--- src/rtl/delay_timer_arbiter.sv ---
// Round-robin arbiter sharing one millisecond delay timer among NREQ clients.
// Each client queues one delay and receives a single done pulse when it expires.
module delay_timer_arbiter #(
  parameter int NREQ      = 4,
  parameter int MFREQ_KHZ = 1,
  localparam int CW = (NREQ > 1) ? $clog2(NREQ) : 1,
  localparam int PW = $clog2(MFREQ_KHZ) + 1
) (
  input  logic               mclk,
  input  logic               rst,
  input  logic [NREQ-1:0]    req,
  input  logic [16*NREQ-1:0] delay_ms,
  output logic [NREQ-1:0]    done,
  output logic               busy,
  output logic [CW-1:0]      grant_id
);

  typedef enum logic [1:0] {IDLE, RUN, DONE} state_t;

  localparam logic [PW-1:0] PMAX = PW'(MFREQ_KHZ - 1);
  localparam logic [CW-1:0] LAST = CW'(NREQ - 1);

  state_t          state;
  logic [NREQ-1:0] pending;
  logic [NREQ-1:0] cand;
  logic [15:0]     dly [NREQ];
  logic [15:0]     rem;
  logic [PW-1:0]   presc;
  logic [CW-1:0]   ptr;
  logic            found;
  logic [CW-1:0]   win;
  logic [15:0]     win_dly;
  int              idx;

  // Same-cycle requests join the search so an idle timer starts at once.
  always_comb begin
    cand  = pending | req;
    found = 1'b0;
    win   = '0;
    idx   = 0;
    for (int k = 0; k < NREQ; k++) begin
      idx = int'(ptr) + k;
      if (idx >= NREQ) idx = idx - NREQ;
      if (!found && cand[idx]) begin
        found = 1'b1;
        win   = CW'(idx);
      end
    end
    win_dly = pending[win] ? dly[win] : delay_ms[16*win +: 16];
  end

  always_comb begin
    done = '0;
    if (state == DONE) done[grant_id] = 1'b1;
  end

  assign busy = (state != IDLE);

  always_ff @(posedge mclk) begin
    if (rst) begin
      state    <= IDLE;
      pending  <= '0;
      rem      <= '0;
      presc    <= '0;
      ptr      <= '0;
      grant_id <= '0;
      for (int i = 0; i < NREQ; i++) dly[i] <= '0;
    end else begin
      for (int i = 0; i < NREQ; i++) begin
        if (req[i] && !pending[i]) begin
          pending[i] <= 1'b1;
          dly[i]     <= delay_ms[16*i +: 16];
        end
      end
      unique case (state)
        IDLE: begin
          if (found) begin
            pending[win] <= 1'b0;
            rem          <= win_dly;
            grant_id     <= win;
            presc        <= '0;
            state        <= (win_dly != 16'd0) ? RUN : DONE;
          end
        end
        RUN: begin
          if (presc == PMAX) begin
            presc <= '0;
            if (rem == 16'd1) state <= DONE;
            else rem <= rem - 16'd1;
          end else begin
            presc <= presc + PW'(1);
          end
        end
        DONE: begin
          ptr   <= (grant_id == LAST) ? '0 : grant_id + CW'(1);
          state <= IDLE;
        end
        default: state <= IDLE;
      endcase
    end
  end

endmodule

--- config.mk ---
export PLATFORM = ihp-sg13g2
export DESIGN_NAME = delay_timer_arbiter
export DESIGN_NICKNAME = d
export VERILOG_FILES = /design/src/rtl/delay_timer_arbiter.sv
export SDC_FILE = /design/constraint.sdc
export NUM_CORES = 1
export LEC_CHECK = 0
export BUFFER_PORTS_ARGS = -buffer_cell sg13g2_buf_4
export CORE_ASPECT_RATIO = 0.7
export CORE_UTILIZATION = 52
export DETAILED_ROUTE_END_ITERATION = 16
export HOLD_SLACK_MARGIN = 0.1
export PLACE_DENSITY = 0.73
export SYNTH_ARGS = -nofsm -noshare
export SYNTH_HDL_FRONTEND = slang
export SYNTH_SLANG_ARGS = --single-unit
--- constraint.sdc ---
create_clock -name mclk -period 4.6 [get_ports mclk]
set_input_delay 0.23 -clock mclk [delete_from_list [all_inputs] [get_ports mclk]]
set_output_delay 0.23 -clock mclk [all_outputs]
set_load 0.01 [all_outputs]
# ---- Word level (Yosys, flattened, before mapping)
# Memories as Yosys holds them, arrays and structs flattened.
# Cells that the tools add are included.
dict set report op_classes {
  bitwise 7
  magnitude_cmp 12
  reduce_logical 24
  n_mux 73
  shift 1
  n_eq_ne 8
  addsub 10
}
# op n
set op_table {}
lappend op_table {{32-bit by 4-bit < comparator with 1-bit output, second input constant} 4}
lappend op_table {{16-bit two-way mux} 8}
lappend op_table {{32-bit two-way mux} 4}
lappend op_table {{64-bit by 7-bit indexed part select with 16-bit output} 1}
lappend op_table {{1-bit two-way mux} 39}
lappend op_table {{16-bit case mux with 2 select lines} 1}
lappend op_table {{2-bit two-way mux} 9}
lappend op_table {{16-bit by 1-bit == test with 1-bit output, second input constant} 1}
lappend op_table {{16-bit nonzero test} 1}
lappend op_table {{16-bit by 1-bit subtractor with 16-bit output, second input constant} 1}
lappend op_table {{4-bit two-way mux} 3}
lappend op_table {{3-bit by 3-bit subtractor with 4-bit output, second input constant} 3}
lappend op_table {{1-bit binary-select mux with 2-bit select} 5}
lappend op_table {{3-bit >= comparator, second input constant} 3}
lappend op_table {{1-bit logical AND} 9}
lappend op_table {{2-bit inequality test, second input constant} 4}
lappend op_table {{1-bit zero test} 7}
lappend op_table {{2-bit by 2-bit adder with 3-bit output, second input constant} 2}
lappend op_table {{2-bit by 3-bit < comparator with 1-bit output, second input constant} 2}
lappend op_table {{4-bit bitwise AND} 1}
lappend op_table {{1-bit demux with 2-bit select} 2}
lappend op_table {{2-bit == test, second input constant} 2}
lappend op_table {{2-bit by 1-bit >= comparator with 1-bit output, second input constant} 2}
lappend op_table {{4-bit inverter} 1}
lappend op_table {{other kinds (15)} 20}
dict set report totals {
  input_bits 70
  ramBits 64
  mem_count 1
  elab_cells 142
  out_inout_bits 7
  reg_bits 27
}
# memory depth word_bits read_ports rd_ports_with_merged_regs wr line_no
set mem_list {}
lappend mem_list {dly 4 16 1 0 4 26} ;# logic [15:0] dly [NREQ];

# ---- Longest topological paths before layout
# Gate-level depths: netlist (run 1).
dict set report depth {
  depth_word 23
  depth_mapped 14
  ltp_nobuf 9
}

# ---- Worst setup path after synthesis (run 1)
# No wires, ideal clock.
dict set report synth_timing {
  path_kind {in2reg}
  from {in req[0]}
  to {reg state[1]}
  t_arrival_ns 1.719
  n_path_buf 2
  stages 10
  slack_ns 2.764
  required_time_ns 4.483
  setup_ns 0.117
  path_cell_list {or2_1 -> and4_1 -> nor4_1 -> buf_2 -> buf_1 -> mux4_1 -> nor4_1 -> a22oi_1 -> nor3_2 -> a21o_1}
}
dict set report synth_via {
  elab_chain_cells 21
  elab_cells_between_ends 38
  classes_between {eq/ne (1); shift (1); mux (26); bitwise (1); reduce/logical (8); memory (1)}
}
# item line_no
set synth_lines {}
lappend synth_lines {{start: declaration} 11} ;# input logic [NREQ-1:0] req,
lappend synth_lines {{4-bit bitwise OR (*)} 37} ;# cand = pending | req;
lappend synth_lines {{parallel branches: the longest is 20 deep, another holds 1-bit binary-select mux with 2-bit select} --}
lappend synth_lines {{end signal: assignment} 82} ;# state <= (win_dly != 16'd0) ? RUN : DONE;
lappend synth_lines {{end: declaration} 23} ;# state_t state;
# Mark *: on every way between the ends. The select of a mux whose other input is x is not followed.
# A chain may end at the register's enable or synchronous reset.

# ---- Final worst setup path (run 1)
dict set report layout_timing {
  from {reg pending[3]}
  to {reg state[1]}
}
dict set report layout_via {
  elab_chain_cells 21
  elab_cells_between_ends 38
  classes_between {eq/ne (1); shift (1); mux (26); bitwise (1); reduce/logical (8); memory (1)}
}
# item line_no
set layout_lines {}
lappend layout_lines {{start: declaration} 24} ;# logic [NREQ-1:0] pending;
lappend layout_lines {{start signal: assignment} 62} ;# pending <= '0;
lappend layout_lines {{start signal: indexed assignment} 71} ;# pending[i] <= 1'b1;
lappend layout_lines {{start signal: indexed assignment} 78} ;# pending[win] <= 1'b0;
lappend layout_lines {{parallel branches: the longest is 21 deep, another holds 4-bit bitwise OR} --}
# Several ways; the timed one is not identified. The select of a mux whose other input is x is not followed.

==> results of run 1 <==
[cell type report]
type | instances | area, um^2 | share of cell area, %
flip-flops and latches | 90 | 4410 | 32.4
repair buffers | 175 | 2080 | 15.3
clock inverters | 6 | 32.7 | 0.240
inverters | 58 | 316 | 2.32
clock buffers | 17 | 749 | 5.50
multi-input cells | 500 | 5370 | 39.4
tie cells | 90 | 653 | 4.80
[layer usage]
metal | GRT usage, % | up-vias | wire length [um]
Metal5 | 0 | - | 19
Metal4 | 0.126 | 4 | 1040
Metal3 | 18.6 | 198 | 12200
Metal2 | 25.4 | 2720 | 12400
Metal1 | - | 2896 | -
[how the worst max path moves through the flow]
stage | depth (start not counted) | to | from
floorplan | 10 | state[1] | req[0]
global placement | 15 | state[1] | req[3]
detailed placement | 15 | state[1] | req[3]
CTS | 14 | state[1] | pending[3]
global route | 14 | state[1] | pending[3]
finish | 14 | state[1] | pending[3]
[per-stage QoR]
stage | hold slack (ps) | cells | util (%) | area (um^2)
2_1_floorplan | 277 | 797 | - | 11300
3_3_place_gp | 287 | 884 | 61.9 | 12400
3_5_place_dp | 290 | 884 | 61.9 | 12400
4_1_cts | 101 | 924 | 67.2 | 13400
5_1_grt | 101 | 936 | 68.2 | 13600
6_report | 113 | 936 | 68.2 | 13600
[cell usage after synthesis]
library cell | count | area, um^2
nor2b_1 | 7 | 63.5
buf_4 | 2 | 29.0
nor2_1 | 39 | 283
nand3_1 | 3 | 27.2
buf_2 | 5 | 45.4
a221oi_1 | 27 | 392
a21oi_1 | 62 | 562
nor3_2 | 1 | 16.3
and3_1 | 10 | 127
nor3_1 | 46 | 417
mux4_1 | 10 | 381
nand4_1 | 21 | 229
nand2_1 | 131 | 951
and2_1 | 4 | 36.3
buf_8 | 6 | 142
a21o_1 | 15 | 191
buf_1 | 46 | 334
mux2_1 | 51 | 925
nor4_2 | 4 | 87.1
a22oi_1 | 8 | 86.8
o21ai_1 | 28 | 254
or4_1 | 3 | 43.5
xnor2_1 | 1 | 14.5
and4_1 | 1 | 14.5
inv_1 | 58 | 316
tiehi | 1 | 7.26
dfrbpq_1 | 90 | 4410
nand2b_1 | 14 | 127
or3_1 | 1 | 12.7
nor4_1 | 6 | 65.3
or2_1 | 7 | 63.5
[power by group]
| part | internal, W | switching, W |
|---|---|---|
| Sequential | 0.00121 | 0.0000592 |
| Clock | 0.000524 | 0.000254 |
| Combinational | 0.000406 | 0.000504 |
| Total | 0.00214 | 0.000818 |
[what timing repair did]
action / CTS / global route
hold endpoints to repair: 18 / 12
hold buffers: 17 / 12
resized for setup: 0 / 0
[sequential cells by signal, summed over array words and instances, names as in the netlist]
register,flops
ptr,2
state,2
pending,4
rem,16
grant_id,2
dly,64
[logic make-up after synthesis]
group / count (synthesis)
AOI/OAI and AO/OA: 140
other: 1
and+or+nand+nor: 298
muxes: 61
DFF: 90
xor gates and xnor gates: 1
buffers and inverters: 117
[worst max-delay path: cells and delay by family, from the launching register on]
family                 cells  cell delay [ps]
AND/OR/NAND/NOR            5              780
buffers and inverters      5             1150
flip-flops                 1              230
multiplexers               1              140
AO/OA/AOI/OAI              3              490
==> out/metrics.yaml, run 1 <==
routing:
  wl_per_cell_um: 27.4
  drc: 0
  vias: 5818
  via_per_inst: 6.22
  wirelength_mm: 25.7
  ant_nets: 0
  drt_iter0_markers: 452
  firstDrtPassIters: 5
logic_synthesis:
  synthMuxAreaShare_pct: 12.3
  avgSynthCellArea_um2: 15.0
  synth_comb_area_leader: "simple AND/OR/NAND/NOR gates"
  yosys_warnings: 1
  ys_ff_latch: 90
  synth_simple_gate_area_share_pct: 24.1
  synth_compound_area_share_pct: 13.9
  synth.yosys.seq_area_share_pct: 41.4
  synthCells: 708
  ys_types: 31
  synth_xor_area_share_pct: 0.136
  synth.cell_area_um2: 10700
global_route:
  grt-ovfl-total: 0
  grt_pass1_vias: 6109
  grt_max_degree: 17
  track_usage_pct: 10.9
  grt_pass1_wl_mm: 40.1
  antenna_found_initial: 0
clocking:
  cts_sinks: 90
  cts_buffers: 17
  htreeDepth: 4
  cts-root-buf: "buf_8"
  cts_tree: "done"
  clk_latency_ps: 290
  cts_setup_buffers: 0
  clkTransAtPathRegs_ps: 30
  cts_buffer_depth: 2
die:
  die_height_um: 155
  initial_core_util_pct: 53.3
  nWellTaps: 0
  ios: 77
  core-area_um2: 20000
  die_x_um: 206
  die_area_um2: 31900
  fp-row-count: 31
timing:
  post-route-period-util_pct: 63.5
  drv_fanout: 1
  worst_pin_slew_ps: 596
  finalHoldViolCount: 0
  final_max_slew_viol_count: 0
  finalWorstSetupSlack_ps: 1680
  tns_ps: 0
  rsz0062_at_grt: "no"
  min_period_ps: 2920
  finalSetupViolCount: 0
  skew_ps: 4.01
  max_freq_mhz: 342
  slew_headroom_pct: 76.2
place:
  hpwl_mm: 20.0
  routabilityCongestion: 0.542
  io_buffers: 76
  pre_cts_slack_ps: 1660
worst_hold_path:
  whs_path_depth: 3
  min_to: "dly[1][2]"
  hold_class: "in -> reg"
  min_from: "delay_ms[18]"
outcome:
  status: "finished with violations"
  failed_checks: "max-fanout violations"
critical_path:
  crit_path_end_kind: "register"
  slowest_stage: "nor4_2"
  r2r_end: "state[1]"
  critPathArrivalTime_ps: 3100
  worstPathRequired_ps: 4770
  crit_path_start_kind: "register"
  critPathKind: "reg -> reg"
  timing.rr.start: "pending[3]"
  reg2reg_depth: 14
  worstPathMaxFanout: 8
  slowest_delay_ps: 290
  rrSetupSlack_ps: 1680
  path_cells: "nor4_2 -> buf_1 -> nor2_1 -> a22oi_1 -> buf_1 -> buf_1 -> buf_1 -> buf_1 -> mux2_1 -> a221oi_1 -> nor4_2 -> nand4_1 -> nor3_2 -> a21o_1"
  crit_path_frequent_cell: "buf_1"
cells_and_area:
  final_cell_mix: "nand2_1, dfrbpq_1, tiehi"
  synthToLayoutAreaGrowth_pct: 27.8
  antennaDiodeCount: 0
  nNetsFinal: 1002
  drive_gt1_share_pct: 10.5
  final_common_cell: "nand2_1"
  nFillCells: 1016
flow_run:
  drv_cap: 0
power_and_ir_drop:
  p_leak_nw: 475
  p_per_area_nw_per_um2: 217
  power_w: 0.00296
  ir_drop_mv: 4.01
No activity file was read; power rests on OpenSTA's default activity.
==> run 2, diff against run 1 <==
- clock period: 4.6 -> 2.8 ns (I/O delays scaled with it)
==> run 2 against run 1 <==
Net effect:
- wire length about the same
- highest routed layer unchanged
- total power grew 65%
- die area stayed put
- flip-flop and latch count is the same
- final area is 4.8% higher
- setup slack worse by 1400 ps
- clock-buffer cell count stayed put
- the run still ends with max-fanout violations unresolved
- combinational power is 69% higher
- via count increased by 2.4%
==> out/metrics.yaml, run 2 (same netlist as run 1, synthesis figures left out) <==
clocking:
  clk_latency_ps: 290
  cts_buffers: 17
  cts.repair.resized: 0
  htreeDepth: 4
  cts-root-buf: "buf_8"
  cts_sinks: 90
  cts_buffer_depth: 2
  cts_hold_buffers: 66
  cts_setup_buffers: 0
  cts_tree: "done"
  clkTransAtPathRegs_ps: 30
routing:
  wirelength_mm: 25.7
  drt_iter0_markers: 461
  drc: 0
  firstDrtPassIters: 5
  metal4WireLength_mm: 1.02
  via_per_inst: 6.08
  wl_metal3_mm: 12.0
  vias: 5960
  ant_nets: 0
  wl_metal2_mm: 12.6
  wl_per_cell_um: 26.2
timing:
  worst_pin_slew_ps: 637
  tns_ps: 0
  slew_headroom_pct: 74.6
  skew_ps: 2.73
  finalSetupViolCount: 0
  drv_fanout: 1
  rsz0062_at_grt: "no"
  finalHoldViolCount: 0
  max_freq_mhz: 400
  min_period_ps: 2500
  final_max_slew_viol_count: 0
  post-route-period-util_pct: 89.4
worst_hold_path:
  hold_class: "in -> reg"
  whs_path_depth: 4
die:
  nWellTaps: 0
  fp-row-count: 31
  core-area_um2: 20000
  die_height_um: 155
  die_x_um: 206
  initial_core_util_pct: 53.3
  ios: 77
  die_area_um2: 31900
critical_path:
  crit_path_start_kind: "primary input"
  slowest_delay_ps: 540
  reg2reg_depth: 11
  path_depth: 12
  path_cells: "dlygate4sd3_1 -> buf_4 -> or2_1 -> and4_1 -> nor4_1 -> buf_2 -> buf_1 -> mux2_1 -> mux2_1 -> or4_1 -> nor3_2 -> a21o_1"
  crit_path_frequent_cell: "mux2_1"
  slowest_stage: "nor4_1"
  path_delay_family: "simple AND/OR/NAND/NOR gates"
  crit_path_end_kind: "register"
  worstPathRequired_ps: 2980
  worstPathMaxFanout: 8
  critPathArrivalTime_ps: 2680
  critPathKind: "in -> reg"
  timing.critical_path.buf_inv: 4
cells_and_area:
  largest_reg_flops: 64
  nNetsFinal: 1046
  drive_gt1_share_pct: 10.2
  synthToLayoutAreaGrowth_pct: 34.0
  regMostFlops: "dly"
  final_common_cell: "nand2_1"
  antennaDiodeCount: 0
  top_regs: "dly x64, rem x16, pending x4"
  nFillCells: 902
  final_cell_mix: "nand2_1, dfrbpq_1, tiehi"
power_and_ir_drop:
  ir_drop_mv: 5.97
  p_per_area_nw_per_um2: 343
  power_w: 0.00490
  p_leak_nw: 464
global_route:
  track_usage_pct: 11.0
  grt-ovfl-total: 0
  antenna_found_initial: 0
  grt_max_degree: 17
  grt_pass1_vias: 6125
  grt_pass1_wl_mm: 40.6
place:
  io_buffers: 76
  routabilityCongestion: 0.547
  hpwl_mm: 19.8
outcome:
  failed_checks: "max-fanout violations"
  status: "finished with violations"
flow_run:
  drv_cap: 0
run 2: worst paths after layout:
kind / start / end / slack, ps
hold / removal: req[1] / dly[1][3] / 150
setup / recovery: req[0] / state[1] / 300
setup reg to reg: pending[1] / state[1] / 310
hold reg to reg: dly[1][6] / dly[1][6] / 300
run 2: cell type report:
cell class / instances / area (um^2) / area share [%]
multi-input cells: 500 / 5370 / 37.6
flip-flops and latches: 90 / 4410 / 30.9
repair buffers: 219 / 2740 / 19.2
clock buffers: 17 / 749 / 5.25
tie cells: 90 / 653 / 4.58
inverters: 58 / 316 / 2.21
clock inverters: 6 / 32.7 / 0.229
run 2: worst reg2reg max path, stage delays in order (launching register included):
cell      delay [ps]
dfrbpq_1         210
nor2_1           190
a22oi_1          210
a22oi_1          320
buf_1            260
buf_1            250
mux2_1           170
a221oi_1         130
nor4_2           170
nand4_1          190
nor3_2           150
a21o_1           130
run 2: through the flow:
step | instance area [um^2] | util, % | setup WS, ps | hold WS [ps] | cells
finish | 14300 | 71.5 | 297 | 151 | 980
global route | 14300 | 71.5 | 147 | 132 | 980
floorplan | 11300 | - | 969 | 236 | 797
detailed placement | 12400 | 62.2 | 366 | 292 | 891
global placement | 12400 | 62.2 | 485 | 287 | 891
CTS | 14300 | 71.5 | 346 | 132 | 980
run 2: routing by layer:
layer   up-vias  share of wire (%)  track usage (%)
Metal4        7                4.0           0.0983
Metal3      210                 47             18.5
Metal1     2997                  -                -
Metal2     2746                 49             26.2
Metal5        -               0.29                0
run 2: report_power, final:
| part | switching, W | internal, W |
|---|---|---|
| logic | 0.000837 | 0.000703 |
| clock network | 0.000408 | 0.000861 |
| registers | 0.0000950 | 0.00199 |
==> run 3, diff against run 2 <==
==> constraint.sdc (replaced) <==
create_clock -name mclk -period 2.8 [get_ports mclk]
set_input_delay 0.28 -clock mclk [delete_from_list [all_inputs] [get_ports mclk]]
set_output_delay 0.28 -clock mclk [all_outputs]
set_load 0.01 [all_outputs]
==> run 3 against run 2 <==
Net effect:
- the run still ends with max-fanout violations unresolved
- via count decreased by 6.3%
- first-iteration DRC count decreased by 10%
- maximum frequency decreased by 0.65%
- global-route usage decreased by 0.34 points
- wire length decreased by 4.5%
- combinational power decreased by 4%
- register-to-register slack got worse by 30 ps
- total power decreased by 0.95%
- clock skew increased by 1.9 ps
- die area unchanged
- cell count decreased by 7.0%
- sequential power about the same
==> out/metrics.yaml, run 3 (same netlist as run 1, synthesis figures left out) <==
critical_path:
  crit_path_start_kind: "register"
  path_cells: "nor2_1 -> a22oi_1 -> a22oi_1 -> buf_2 -> buf_1 -> mux2_1 -> a221oi_1 -> nor4_1 -> nand4_1 -> nor3_2 -> a21o_1"
  critPathArrivalTime_ps: 2700
  crit_path_end_kind: "register"
  slowest_stage: "a22oi_1"
  worstPathRequired_ps: 2980
  slowest_delay_ps: 370
  crit_path_frequent_cell: "a22oi_1"
  worstPathMaxFanout: 8
  rrSetupSlack_ps: 280
  critPathKind: "reg -> reg"
timing:
  finalWorstSetupSlack_ps: 281
  finalHoldViolCount: 0
  slew_headroom_pct: 73.7
  max_freq_mhz: 397
  worst_pin_slew_ps: 659
  min_period_ps: 2520
  final_max_slew_viol_count: 0
  tns_ps: 0
  post-route-period-util_pct: 90.0
  rsz0062_at_grt: "no"
  finalSetupViolCount: 0
  drv_fanout: 1
  skew_ps: 4.63
routing:
  wl_per_cell_um: 26.9
  drc: 0
  wl_metal2_mm: 11.9
  vias: 5582
  wl_metal3_mm: 11.7
  via_per_inst: 6.13
  firstDrtPassIters: 5
  metal4WireLength_um: 876
  ant_nets: 0
  wirelength_mm: 24.5
  drt_iter0_markers: 415
power_and_ir_drop:
  p_leak_nw: 503
  internal_power_w: 0.00351
  power_frac_comb_pct: 30.5
  p_per_area_nw_per_um2: 368
  switching_share_pct: 27.6
  p_clk_share_pct: 26.4
  ir_drop_mv: 11.1
  seqPwrFrac_pct: 43.1
  switchingPower_w: 0.00134
cells_and_area:
  regMostFlops: "dly"
  final_cell_mix: "nand2_1, dfrbpq_1, tiehi"
  synthToLayoutAreaGrowth_pct: 23.8
  final_common_cell: "nand2_1"
  drive_gt1_share_pct: 11.2
  fin_area_um2: 13200
  largest_reg_flops: 64
  nFillCells: 996
  post-route-util_pct: 66.1
  top_regs: "dly x64, rem x16, pending x4"
  nNetsFinal: 977
  antennaDiodeCount: 0
clocking:
  cts.repair.resized: 0
  cts_tree: "done"
  clk_latency_ps: 300
  cts_sinks: 90
  cts_setup_buffers: 0
  cts_hold_buffers: 0
  htreeDepth: 4
  cts_buffers: 17
  cts-root-buf: "buf_8"
  clkTransAtPathRegs_ps: 30
  cts_buffer_depth: 2
global_route:
  antenna_found_initial: 0
  track_usage_pct: 10.7
  grt_max_degree: 17
  grt-ovfl-total: 0
  grt_pass1_wl_mm: 38.8
  grt_pass1_vias: 5841
place:
  hpwl_mm: 19.7
  io_buffers: 76
  routabilityCongestion: 0.548
  dpl_cell_area_um2: 12400
  pre_cts_slack_ps: 272
flow_run:
  drv_cap: 0
die:
  nWellTaps: 0
  die_area_um2: 31900
  ios: 77
  fp-row-count: 31
  core-area_um2: 20000
  die_height_um: 155
  die_x_um: 206
  initial_core_util_pct: 53.3
outcome:
  failed_checks: "max-fanout violations"
  status: "finished with violations"
worst_hold_path:
  hold_class: "in -> reg"
-- run 3: power groups by stage --
stage                     registers [W]  clock network (W)  logic [W]
after CTS                       0.00209            0.00129    0.00145
final                           0.00209            0.00128    0.00148
after global placement          0.00209                  0    0.00142
after detailed placement        0.00210                  0    0.00145
after floorplan                 0.00206                  0    0.00111
after global routing            0.00210            0.00134    0.00162
-- run 3: metrics by stage --
step / cells / hold slack, ps / total power [W]
final: 911 / 143 / 0.00485
after CTS: 911 / 122 / 0.00483
after floorplan: 797 / 277 / 0.00317
after global placement: 888 / 287 / 0.00351
after global routing: 911 / 122 / 0.00506
after detailed placement: 888 / 291 / 0.00355
-- run 3: layout make-up --
| cell class | count | area [um^2] | share of cell area, % |
|---|---|---|---|
| inverters | 58 | 316 | 2.39 |
| tie cells | 90 | 653 | 4.95 |
| multi-input cells | 500 | 5370 | 40.7 |
| repair buffers | 150 | 1660 | 12.6 |
| clock inverters | 6 | 32.7 | 0.248 |
| clock buffers | 17 | 749 | 5.68 |
| flip-flops and latches | 90 | 4410 | 33.4 |
-- run 3: per-layer routing --
metal | vias to the layer above | global-route usage [%] | part of all wire [%]
Metal4 | 6 | 0.112 | 3.6
Metal2 | 2544 | 25.2 | 49
Metal3 | 179 | 18.1 | 48
Metal5 | - | 0 | 0.073
Metal1 | 2853 | - | -
-- run 3: worst paths after layout --
kind | depth (start not counted) | to | start
worst max register to register | 11 | state[1] | pending[3]
worst min register to register | 2 | dly[1][4] | dly[1][4]
worst min-delay path | 3 | dly[3][10] | delay_ms[58]
worst max-delay path | 11 | state[1] | pending[3]
-- run 3: critical path, delay by kind of cell, from the launching register on --
| family | cells | cell delay (ps) |
|---|---|---|
| simple gates | 4 | 670 |
| mux | 1 | 170 |
| buf+inv | 2 | 470 |
| flops | 1 | 250 |
| compound gates | 4 | 840 |
